## src/rtl/fetch_unit.sv

```systemverilog
// PC generator and I-cache fetch sequencer feeding the two-slot fetch FIFO.
// One request in flight at a time; a one-entry skid holds a response the FIFO cannot take.
module fetch_unit #(
    parameter logic [31:0] BOOT_VECTOR = 32'h00000000,
    parameter int          OPC_INFO_W  = 10
) (
    input  logic                  clk_i,
    input  logic                  rst_i,
    input  logic                  branch_request_i,
    input  logic [31:0]           branch_pc_i,
    input  logic                  icache_accept_i,
    input  logic                  icache_valid_i,
    input  logic                  icache_error_i,
    input  logic [63:0]           icache_inst_i,
    output logic                  icache_rd_o,
    output logic [31:0]           icache_pc_o,
    output logic                  icache_flush_o,
    input  logic                  fetch_accept_i,
    output logic                  fetch_valid_o,
    output logic [31:0]           fetch_pc_o,
    output logic [1:0]            fetch_pred_o,
    output logic [63:0]           fetch_instr_o,
    output logic [OPC_INFO_W-1:0] fetch_info0_o,
    output logic [OPC_INFO_W-1:0] fetch_info1_o
);

    typedef enum logic [1:0] {S_IDLE, S_REQ, S_WAIT} state_t;

    typedef struct packed {
        logic [31:0]           pc;
        logic [1:0]            pred;
        logic [63:0]           instr;
        logic [OPC_INFO_W-1:0] info0;
        logic [OPC_INFO_W-1:0] info1;
    } bundle_t;

    state_t      state_q;
    logic [31:0] pc_q;
    logic [31:0] req_pc_q;
    logic        drop_q;
    logic        skid_vld_q;
    bundle_t     skid_q;
    bundle_t     resp_b;
    bundle_t     out_b;
    logic        resp_live;
    logic        skip;

    logic unused_pc_lsb;
    assign unused_pc_lsb = ^branch_pc_i[1:0];

    function automatic logic [OPC_INFO_W-1:0] predecode(input logic [31:0] w);
        logic [OPC_INFO_W-1:0] r;
        r    = '0;
        r[0] = (w[6:0] == 7'b1100011);
        r[1] = (w[6:0] == 7'b1101111) || (w[6:0] == 7'b1100111);
        r[2] = (w[6:0] == 7'b0000011) || (w[6:0] == 7'b0100011);
        r[3] = (w[6:0] == 7'b0110011) && (w[31:25] == 7'b0000001);
        r[4] = (w[6:0] == 7'b1110011);
        return r;
    endfunction

    // A response is only usable if it belongs to the current fetch stream.
    assign resp_live = (state_q == S_WAIT) && icache_valid_i && !drop_q && !branch_request_i;
    assign skip      = req_pc_q[2];

    always_comb begin
        resp_b          = '0;
        resp_b.pc       = req_pc_q;
        resp_b.instr    = icache_inst_i;
        resp_b.info0    = predecode(icache_inst_i[31:0]);
        resp_b.info1    = predecode(icache_inst_i[63:32]);
        resp_b.info0[5] = skip;
        resp_b.pred[0]  = !skip && resp_b.info0[1] && !icache_error_i;
        if (icache_error_i) begin
            resp_b.info0[4] = 1'b1;
            resp_b.info1[4] = 1'b1;
        end
    end

    always_comb begin
        out_b = '0;
        if (skid_vld_q)
            out_b = skid_q;
        else if (resp_live)
            out_b = resp_b;
    end

    assign icache_rd_o    = (state_q == S_REQ) && !skid_vld_q && fetch_accept_i && !branch_request_i;
    assign icache_pc_o    = {pc_q[31:3], 3'b000};
    assign icache_flush_o = branch_request_i && (state_q == S_WAIT) && !icache_valid_i;

    assign fetch_valid_o  = !branch_request_i && (skid_vld_q || (resp_live && fetch_accept_i));
    assign fetch_pc_o     = out_b.pc;
    assign fetch_pred_o   = out_b.pred;
    assign fetch_instr_o  = out_b.instr;
    assign fetch_info0_o  = out_b.info0;
    assign fetch_info1_o  = out_b.info1;

    always_ff @(posedge clk_i or posedge rst_i) begin
        if (rst_i) begin
            state_q    <= S_IDLE;
            pc_q       <= {BOOT_VECTOR[31:2], 2'b00};
            req_pc_q   <= '0;
            drop_q     <= 1'b0;
            skid_vld_q <= 1'b0;
            skid_q     <= '0;
        end else if (branch_request_i) begin
            pc_q       <= {branch_pc_i[31:2], 2'b00};
            skid_vld_q <= 1'b0;
            case (state_q)
                S_WAIT: begin
                    // With the response still in flight, mark it stale and wait it out.
                    if (icache_valid_i) begin
                        state_q <= S_REQ;
                        drop_q  <= 1'b0;
                    end else begin
                        drop_q  <= 1'b1;
                    end
                end
                default: state_q <= S_IDLE;
            endcase
        end else begin
            if (skid_vld_q && fetch_accept_i)
                skid_vld_q <= 1'b0;
            else if (resp_live && !fetch_accept_i) begin
                skid_vld_q <= 1'b1;
                skid_q     <= resp_b;
            end
            case (state_q)
                S_IDLE: state_q <= S_REQ;
                S_REQ: begin
                    if (icache_rd_o && icache_accept_i) begin
                        req_pc_q <= pc_q;
                        pc_q     <= {pc_q[31:3] + 29'd1, 3'b000};
                        state_q  <= S_WAIT;
                    end
                end
                S_WAIT: begin
                    if (icache_valid_i) begin
                        state_q <= S_REQ;
                        drop_q  <= 1'b0;
                    end
                end
                default: state_q <= S_IDLE;
            endcase
        end
    end

endmodule
```

## config.mk

```make
export PLATFORM = ihp-sg13g2
export DESIGN_NAME = fetch_unit
export DESIGN_NICKNAME = d
export VERILOG_FILES = /design/src/rtl/fetch_unit.sv
export SDC_FILE = /design/constraint.sdc
export NUM_CORES = 1
export LEC_CHECK = 0
export BUFFER_PORTS_ARGS = -buffer_cell sg13g2_buf_1
export CAP_MARGIN = 10
export CORE_UTILIZATION = 58
export CTS_BUF_LIST = sg13g2_buf_16
export CTS_CLUSTER_DIAMETER = 120
export DETAILED_ROUTE_END_ITERATION = 16
export PLACE_DENSITY_LB_ADDON = 0.12
export SETUP_SLACK_MARGIN = 0.15
export SLEW_MARGIN = 30
export SYNTH_ARGS = -nofsm -noshare
export SYNTH_HDL_FRONTEND = slang
export SYNTH_SLANG_ARGS = --single-unit
```

## constraint.sdc

```tcl
create_clock -name clk_i -period 13.55 [get_ports clk_i]
set_input_delay 4.065 -clock clk_i [delete_from_list [all_inputs] [get_ports clk_i]]
set_output_delay 4.065 -clock clk_i [all_outputs]
set_load 0.005 [all_outputs]
```

* Yosys cells after proc, flatten, opt, wreduce, memory -nomap -nowiden
Cells that the tools add are included.
** Storage, ports and cells
- Word-level logic and storage cells :: 90
- Bits of input ports :: 103
- Memory bits (read-only) :: 0
- Memories kept :: 0
- Bits in writable memories :: 0
- Latch bits :: 0
- Output and inout port bits :: 153
- Bits in registers :: 176
** Operators by class
- Bitwise operators :: 2
- Add/subtract/negate cells :: 1
- $lt $le $gt $ge :: 0
- Reduce and logical (&&, ||, !) cells :: 38
- Muxes and demuxes :: 20
- Multiply operators :: 0
- Shift operators :: 0
- Div/mod/pow operators :: 0
- Equality and inequality tests :: 19
** Operators with widths (count)
- 2-to-1 mux 118 bit :: 2
- 2-to-1 mux 32 bit :: 3
- equality test 7 bit (second input constant) :: 8
- adder 29 x 1 -> 29 bit (second input constant) :: 1
- equality test 7 x 6 -> 1 bit (second input constant) :: 4
- logical AND 1 bit :: 17
- equality test 7 x 1 -> 1 bit (second input constant) :: 2
- equality test 7 x 2 -> 1 bit (second input constant) :: 2
- 2-to-1 mux 1 bit :: 10
- 2-to-1 mux 2 bit :: 4
- zero test 1 bit :: 7
- one-hot mux 2 bit (3 select lines) :: 1
- AND reduction 3 bit :: 2
- nonzero test 2 bit :: 3
- logical OR 1 bit :: 5
- AND reduction 2 bit :: 2
- != test 3 x 2 -> 1 bit (second input constant) :: 1
- nonzero test 3 bit :: 1
- equality test 2 x 1 -> 1 bit (second input constant) :: 1
- equality test 2 bit (second input constant) :: 1
- zero test 2 bit :: 1
- NOT 1 bit :: 2

* Depth between registers and ports, before layout
Gate-level depths: netlist of the first run.
- Word-level depth :: 8
- Depth in mapped cells :: 9
- Depth with buffers taken out :: 5

* Worst setup path before layout of the first run
Ideal clock, no wire load.
- Path type :: input -> output
- Start :: input icache_valid_i
- End :: output fetch_pc_o[2]
- Required time :: 9.485 ns
- Arrival :: 4.845 ns
- Buffers on the path :: 4
- Stages on the path :: 9
- Setup slack :: 4.640 ns
- Cell sequence :: inv_1 > nor3_2 > and2_1 > buf_2 > buf_4 > buf_2 > a22oi_1 > inv_1 > buf_1
** Between the ends
- Longest elaborated chain between the ends :: 5
** RTL lines
- from (decl) :: line 12 : input logic icache_valid_i,
- logical AND 1 bit (3 in series) :: line 63 : assign resp_live = (state_q == S_WAIT) && icache_valid_i && !drop_q && !branch_request_i;
- 2-to-1 mux 118 bit :: line 84 : else if (resp_live)
- 2-to-1 mux 118 bit :: line 82 : if (skid_vld_q)
- to (decl) :: line 20 : output logic [31:0] fetch_pc_o,
No other way between the ends.

* Worst setup path after layout of the first run
- Start :: input icache_valid_i
- End :: output fetch_instr_o[26]
** Between the ends
- Longest elaborated chain between the ends :: 5
** RTL lines
- logical AND 1 bit (3 in series) :: line 63
- 2-to-1 mux 118 bit :: line 84
- 2-to-1 mux 118 bit :: line 82
- to (decl) :: line 22 : output logic [63:0] fetch_instr_o,
No other way between the ends.

==> results.md, run 1 <==
- Status: complete, but fails checks
- Failing checks: max-fanout violations
- Crit start category: primary input
- Tcrit/Tclk final: 72.4%
- Final net count: between 1000 and 1500
- Initial core utilization: ~59%
- CTS tree: built
- Area of the multi-input gates: about 0.0058 sq mm
- Core Rows: 43
- R2R Path Start: state_q[1]$_DFFE_PP0P_
- Syn Inst Count: about 910
- WHS Path Cells: 2
- P_sw: 0.268 mW
- Max frequency: about 0.10 GHz
- Synth warn: 1
- DR vias/cell: 6.18
- Launch point of the worst path: icache_valid_i
- DR WL/cell: roughly 29 um
- IO Count: 256
- Die Width: ~200 um
- Placed Area: between 0.015 and 0.02 sq mm
- Worst Setup End Kind: primary output
- Drt pass-1 iters: 4
- Net Sw Frac: between 10% and 20%
- Filler instances: 1170
- P&R area growth vs syn: 23.5%
- Largest net degree at the start of global routing: 17
- Total area of sequential cells: about 0.0083 sq mm
- Fin. max-slew vios: 0
- Setup Viol. Count Final: 0
- Global-route wire length before repair: around 53 mm
- Detailed Route Iter0 Violations: between 300 and 400
- Hold Crit Start: skid_q[3]$_DFFE_PP0P_
- Internal power: 1.34 mW
- Post-CTS setup buffer count: 0
- Slack of the critical path: 3730 ps
- Hold Crit Endpoint: skid_q[3]$_DFFE_PP0P_
- Clock Tree Root: buf_16
- Mapped Area: between 0.015 and 0.02 sq mm
- Mean post-synth cell area: between 15 and 20 sq um
- Worst-Margin Slew: about 480 ps
- CTS clk-pin slew, worst paths: 20 ps
- Area contributors post-synth: dfrbpq_1 (52%), mux2_1 (12%), a22oi_1 (7.5%), inv_1 (3.9%), nand2_1 (3.6%)
- Total number of vias: 7413
- Logic pwr share: under 10%
- Commonest non-fill, non-tap cells in the layout: buf_1 (340), dfrbpq_1 (169), inv_1 (121)
- Setup_tns: 0 ps
- Die Ht: approximately 200 um
- Clk Latency, worst-skew pair: between 200 and 300 ps
- Max-cap violations: 0
- GPL Wtd Cong: 0.538
- Share of cells above drive strength 1: 4.67%
- Clk sinks: roughly 170
- Unrepaired setup endpoints after global routing: no
- Power Total: 1.61 mW
- Worst reg2reg endpoint: skid_q[36]$_DFFE_PP0P_
- Crit path DAT: about 5800 ps
- Total CTS buffers: between 40 and 50
- Most used DFF post-synth: dfrbpq_1
- Register-to-Register Setup Slack: roughly 11000 ps
- Hold_buf cts: 0
- Die ar.: roughly 0.040 sq mm
- Non-Filler Instances: around 1200
- Yosys top cell area share: roughly 52%
- Static Leakage: around 600 nW
- Clock power share: ~45%
- Detail Route Antenna Nets: 0
- Port Buffers: around 240
- GRT overflow: 0
- Routed WL: roughly 34 mm
- Commonest non-fill, non-tap cell in the layout: buf_1
- Initial antenna violation count: 0
- Taps Inserted: 0
- Hold Crit Class: flip-flop to flip-flop
- Final worst clock skew: between 5 and 6 ps
- Ant diodes: 0
- Max-fanout violation count: 1
- Crit Path Max Fanout: 8
- Pwr per Cell Area: 82.3 mW/mm^2
- Detailed Place HPWL: roughly 26 mm
- Worst slack, placed: 3760 ps
- Seq cells post-synth: 169
- Register area share after synthesis: a little over half
- Core Area: around 0.027 sq mm
- Hold Fails Final Rpt: 0
- Worst hold slack: ~280 ps
- Worst VDD drop: between 0.0015 and 0.002 V
- Setup CP Type: primary input to primary output
- Library cells used by synthesis: 34
- Vias in the first global route: around 8000
- CTS Buffer Depth: 3
- Fin crit period: about 9800 ps
- Final design area excluding fillers: between 0.015 and 0.02 sq mm
- Post_cts resized: 0
- Flop pwr share: 50.0%
- H-tree depth: 5
- GRT Total Usage: between 10% and 20%
- Synth area leader: dfrbpq_1
- R2R depth: 11
- WP data required: between 9000 and 10000 ps
- Final core utilization: between 70 and 80%
- Max transition margin: about four fifths
- Drt drc: 0
- Cells after DPL: approximately 1100
## sequential cells by signal, indices dropped and copies added, names as in the netlist
register,count
pc_q,30
state_q,2
drop_q,1
skid_q,105
req_pc_q,30
skid_vld_q,1
## how the worst max path moves through the flow
stage	end	slack [ps]	depth (start not counted)
after floorplan	fetch_pc_o[2]	4640	9
after global placement	fetch_instr_o[23]	3750	12
after detailed placement	fetch_instr_o[25]	3760	12
after CTS	fetch_instr_o[26]	3740	12
after global routing	fetch_instr_o[25]	3540	12
final	fetch_instr_o[26]	3730	12
## synthesized netlist by cell type (2+ instances only)
| cell type | number |
|---|---|
| dfrbpq_1 | 169 |
| inv_1 | 112 |
| a22oi_1 | 110 |
| mux2_1 | 108 |
| nand2_1 | 79 |
| buf_1 | 74 |
| o21ai_1 | 61 |
| buf_2 | 32 |
| nand4_1 | 21 |
| nor2_1 | 21 |
| nand3_1 | 18 |
| a21oi_1 | 11 |
| nand2b_1 | 11 |
| nor2b_1 | 9 |
| nor4_1 | 9 |
| a21o_1 | 8 |
| and2_1 | 8 |
| buf_4 | 6 |
| nand3b_1 | 5 |
| and3_1 | 4 |
| nor3_1 | 4 |
| buf_16 | 3 |
| buf_8 | 3 |
| nor3_2 | 3 |
| and4_1 | 2 |
| nor4_2 | 2 |
| or2_1 | 2 |
| or3_1 | 2 |
| or4_1 | 2 |
| xnor2_1 | 2 |
## layout make-up
class	instances	share of cell area, %
Clock buffer	49	11.4
Clock inverter	9	0.251
Inverter	112	3.12
Multi-Input combinational cell	505	29.7
Sequential cell	169	42.4
Tie cell	15	0.557
Timing Repair Buffer	340	12.6
## power by group through the flow
stage,Combinational [mW],Sequential [mW],Clock [mW]
after floorplan,0.0654,0.801,0
after global placement,0.0812,0.805,0
after detailed placement,0.0837,0.807,0
after CTS,0.0854,0.804,0.720
after global routing,0.0951,0.809,0.744
final,0.0852,0.804,0.718
## critical path: stages
cell	delay, ps
buf_1	80
inv_1	80
nor3_2	170
and2_1	190
buf_1	160
buf_1	200
buf_1	180
buf_1	190
buf_1	200
a22oi_1	90
inv_1	50
buf_1	100
## cell families after synthesis
kind of cell / after synthesis / synth area share, %
muxes: 109 / 12.5
other: 1 / 0.0459
xor gates and xnor gates: 3 / 0.275
AOI/OAI and AO/OA: 190 / 12.3
and+or+nand+nor: 203 / 11.5
DFF: 169 / 52.4
buffers and inverters: 230 / 10.9
## layer usage
metal	wire length (um)	GRT usage [%]	part of all wire (%)
Metal5	0	0	0
Metal4	1050	0	3.1
Metal3	16200	18.6	47
Metal2	17200	28.0	50
No activity file was read; power rests on OpenSTA's default activity.
==> inputs of run 2 (changes only) <==
--- a/config.mk
+++ b/config.mk
@@ -7,7 +7,7 @@
 export LEC_CHECK = 0
 export BUFFER_PORTS_ARGS = -buffer_cell sg13g2_buf_1
 export CAP_MARGIN = 10
-export CORE_UTILIZATION = 58
+export CORE_UTILIZATION = 54
 export CTS_BUF_LIST = sg13g2_buf_16
 export CTS_CLUSTER_DIAMETER = 120
 export DETAILED_ROUTE_END_ITERATION = 16
==> constraint.sdc (replaced) <==
create_clock -name clk_i -period 9.65 [get_ports clk_i]
set_input_delay 2.895 -clock clk_i [delete_from_list [all_inputs] [get_ports clk_i]]
set_output_delay 2.895 -clock clk_i [all_outputs]
set_load 0.005 [all_outputs]
==> run 2 against run 1 <==
Compared with the run above: the run still ends with max-fanout violations unresolved; power up 41%; clock power grew 41%; non-clock buffer count increased by 6; utilization is 4.1 points lower; die area is 6.1% higher; critical endpoint unchanged.
==> results.md, run 2 (same netlist as run 1, synthesis figures left out) <==
- Status: complete, but fails checks
- Failing checks: max-fanout violations
- CTS clk-pin slew, worst paths: 20 ps
- WP data required: roughly 6800 ps
- Worst VDD drop: roughly 0.002 V
- IO Count: roughly 260
- Static Leakage: between 600 and 700 nW
- Crit Path Max Fanout: 8
- Hold Fails Final Rpt: 0
- Drt pass-1 iters: 4
- Hold_buf cts: 0
- Setup_tns: 0 ps
- Initial antenna violation count: 0
- Setup CP Type: primary input to primary output
- Max transition margin: a little over four fifths
- Fin. max-slew vios: 0
- Most frequent CP cell: buf_1
- Max-cap violations: 0
- GRT overflow: 0
- Post-CTS setup buffer count: 0
- Worst slack, placed: roughly 2200 ps
- Max reg flops: around 110
- Drt drc: 0
- Routed WL: about 34 mm
- Port Buffers: around 240
- WL Metal4: around 500 um
- Worst reg2reg endpoint: pc_q[26]$_DFFE_PP0P_
- Placed Area: 0.0173 sq mm
- Global-route wire length before repair: ~52 mm
- Clock Tree Root: buf_16
- Crit-path cells: buf_1 > inv_1 > nor3_2 > and2_1 > buf_1 > buf_1 > buf_1 > buf_1 > buf_1 > a22oi_1 > inv_1 > buf_1
- Initial core utilization: a little under three fifths
- Detailed Route Iter0 Violations: between 300 and 400
- Vias in the first global route: 7761
- H-tree depth: 5
- Slowest CP cell: and2_1
- R2R Path Start: state_q[0]$_DFFE_PP0P_
- R2R depth: 9
- Final net count: approximately 1300
- Unrepaired setup endpoints after global routing: no
- Slack of the critical path: 2230 ps
- Routed length on Metal3: roughly 16 mm
- Total CTS buffers: between 40 and 50
- Launch point of the worst path: icache_valid_i
- Detail Route Antenna Nets: 0
- Crit path DAT: 4520 ps
- Tcrit/Tclk final: between 70% and 80%
- Top flop regs: skid_q x105, pc_q x30, req_pc_q x30
- Crit start category: primary input
- Final worst clock skew: between 20 and 25 ps
- Ant diodes: 0
- Taps Inserted: 0
- GRT Total Usage: 10.5%
- Clk sinks: ~170
- Die Ht: about 210 um
- Largest net degree at the start of global routing: 17
- Worst hold slack: between 200 and 300 ps
- Critical path destination: fetch_instr_o[26]
- Setup Viol. Count Final: 0
- CTS tree: built
- Die ar.: approximately 0.042 sq mm
- WL Metal2: about 18 mm
- Power Total: 2.26 mW
- Worst Setup End Kind: primary output
- Detailed Place HPWL: around 26 mm
- Fin crit period: around 7400 ps
- DR vias/cell: 6.01
- Share of cells above drive strength 1: about 4.6%
- Max frequency: about 0.13 GHz
- Hold Crit Class: flip-flop to flip-flop
- CTS Buffer Depth: 3
- Pwr per Cell Area: roughly 120 mW/mm^2
- Core Rows: 44
- P&R area growth vs syn: 23.8%
- Max-fanout violation count: 1
- Final design area excluding fillers: 0.0196 sq mm
- Register-to-Register Setup Slack: between 7000 and 8000 ps
- Post_cts resized: 0
- DR WL/cell: between 20 and 30 um
- Top reg by flops: skid_q
- Commonest non-fill, non-tap cells in the layout: buf_1 (346), dfrbpq_1 (169), inv_1 (121)
- Total number of vias: between 7000 and 8000
- Die Width: 206 um
- Clk Latency, worst-skew pair: around 300 ps
- GPL Wtd Cong: approximately 0.54
- Core Area: 0.0284 sq mm
- Worst-Margin Slew: 411 ps
- Commonest non-fill, non-tap cell in the layout: buf_1
- CP max stage delay: roughly 200 ps
-- run 2: cell count changes in the layout (fill, tap and decap cells not counted), sizes merged --
cell / previous run / this run
buf: 389 / 395
-- run 2: report_power, final --
part	switching, mW	internal, mW	total (mW)
Clock	0.273	0.737	1.01
Sequential	0.0468	1.08	1.13
Combinational	0.0582	0.0603	0.119
Total	0.378	1.88	2.26
-- run 2: layer usage --
| metal | track usage (%) | up-vias | share of wire [%] |
|---|---|---|---|
| Metal4 | 0 | 0 | 1.5 |
| Metal5 | 0 | - | 0 |
| Metal2 | 25.6 | 3367 | 52 |
| Metal3 | 17.3 | 87 | 47 |
| Metal1 | - | 3791 | - |
-- run 2: critical path, delay by kind of cell --
| kind | cells | cell delay (ps) |
|---|---|---|
| and+or+nand+nor | 2 | 390 |
| buffers and inverters | 9 | 1150 |
| AOI/OAI and AO/OA | 1 | 90 |
-- run 2: cell type report --
type | instances | area (sq um)
Clock buffer | 49 | 2220
Clock inverter | 9 | 49.0
Fill cell | 1351 | 8840
Inverter | 112 | 610
Multi-Input combinational cell | 505 | 5800
Sequential cell | 169 | 8280
Tie cell | 15 | 109
Timing Repair Buffer | 346 | 2510
-- run 2: metrics by stage --
| step | utilization [%] | cells |
|---|---|---|
| after detailed placement | 60.9 | 1147 |
| after global placement | 60.9 | 1147 |
| after global routing | 68.9 | 1205 |
| after floorplan | - | 919 |
| after CTS | 68.9 | 1205 |
| final | 68.9 | 1205 |
-- run 2: worst min path at each step --
stage                             startpoint                 endpoint  slack (ps)  cells past startpoint
floorplan              skid_q[0]$_DFFE_PP0P_    skid_q[0]$_DFFE_PP0P_         260                      2
global placement      skid_q[14]$_DFFE_PP0P_   skid_q[14]$_DFFE_PP0P_         270                      2
detailed placement   skid_q[109]$_DFFE_PP0P_  skid_q[109]$_DFFE_PP0P_         280                      2
CTS                   skid_q[14]$_DFFE_PP0P_   skid_q[14]$_DFFE_PP0P_         280                      2
global route        req_pc_q[20]$_DFFE_PP0P_  skid_q[106]$_DFFE_PP0P_         230                      1
finish                 skid_q[0]$_DFFE_PP0P_    skid_q[0]$_DFFE_PP0P_         280                      2
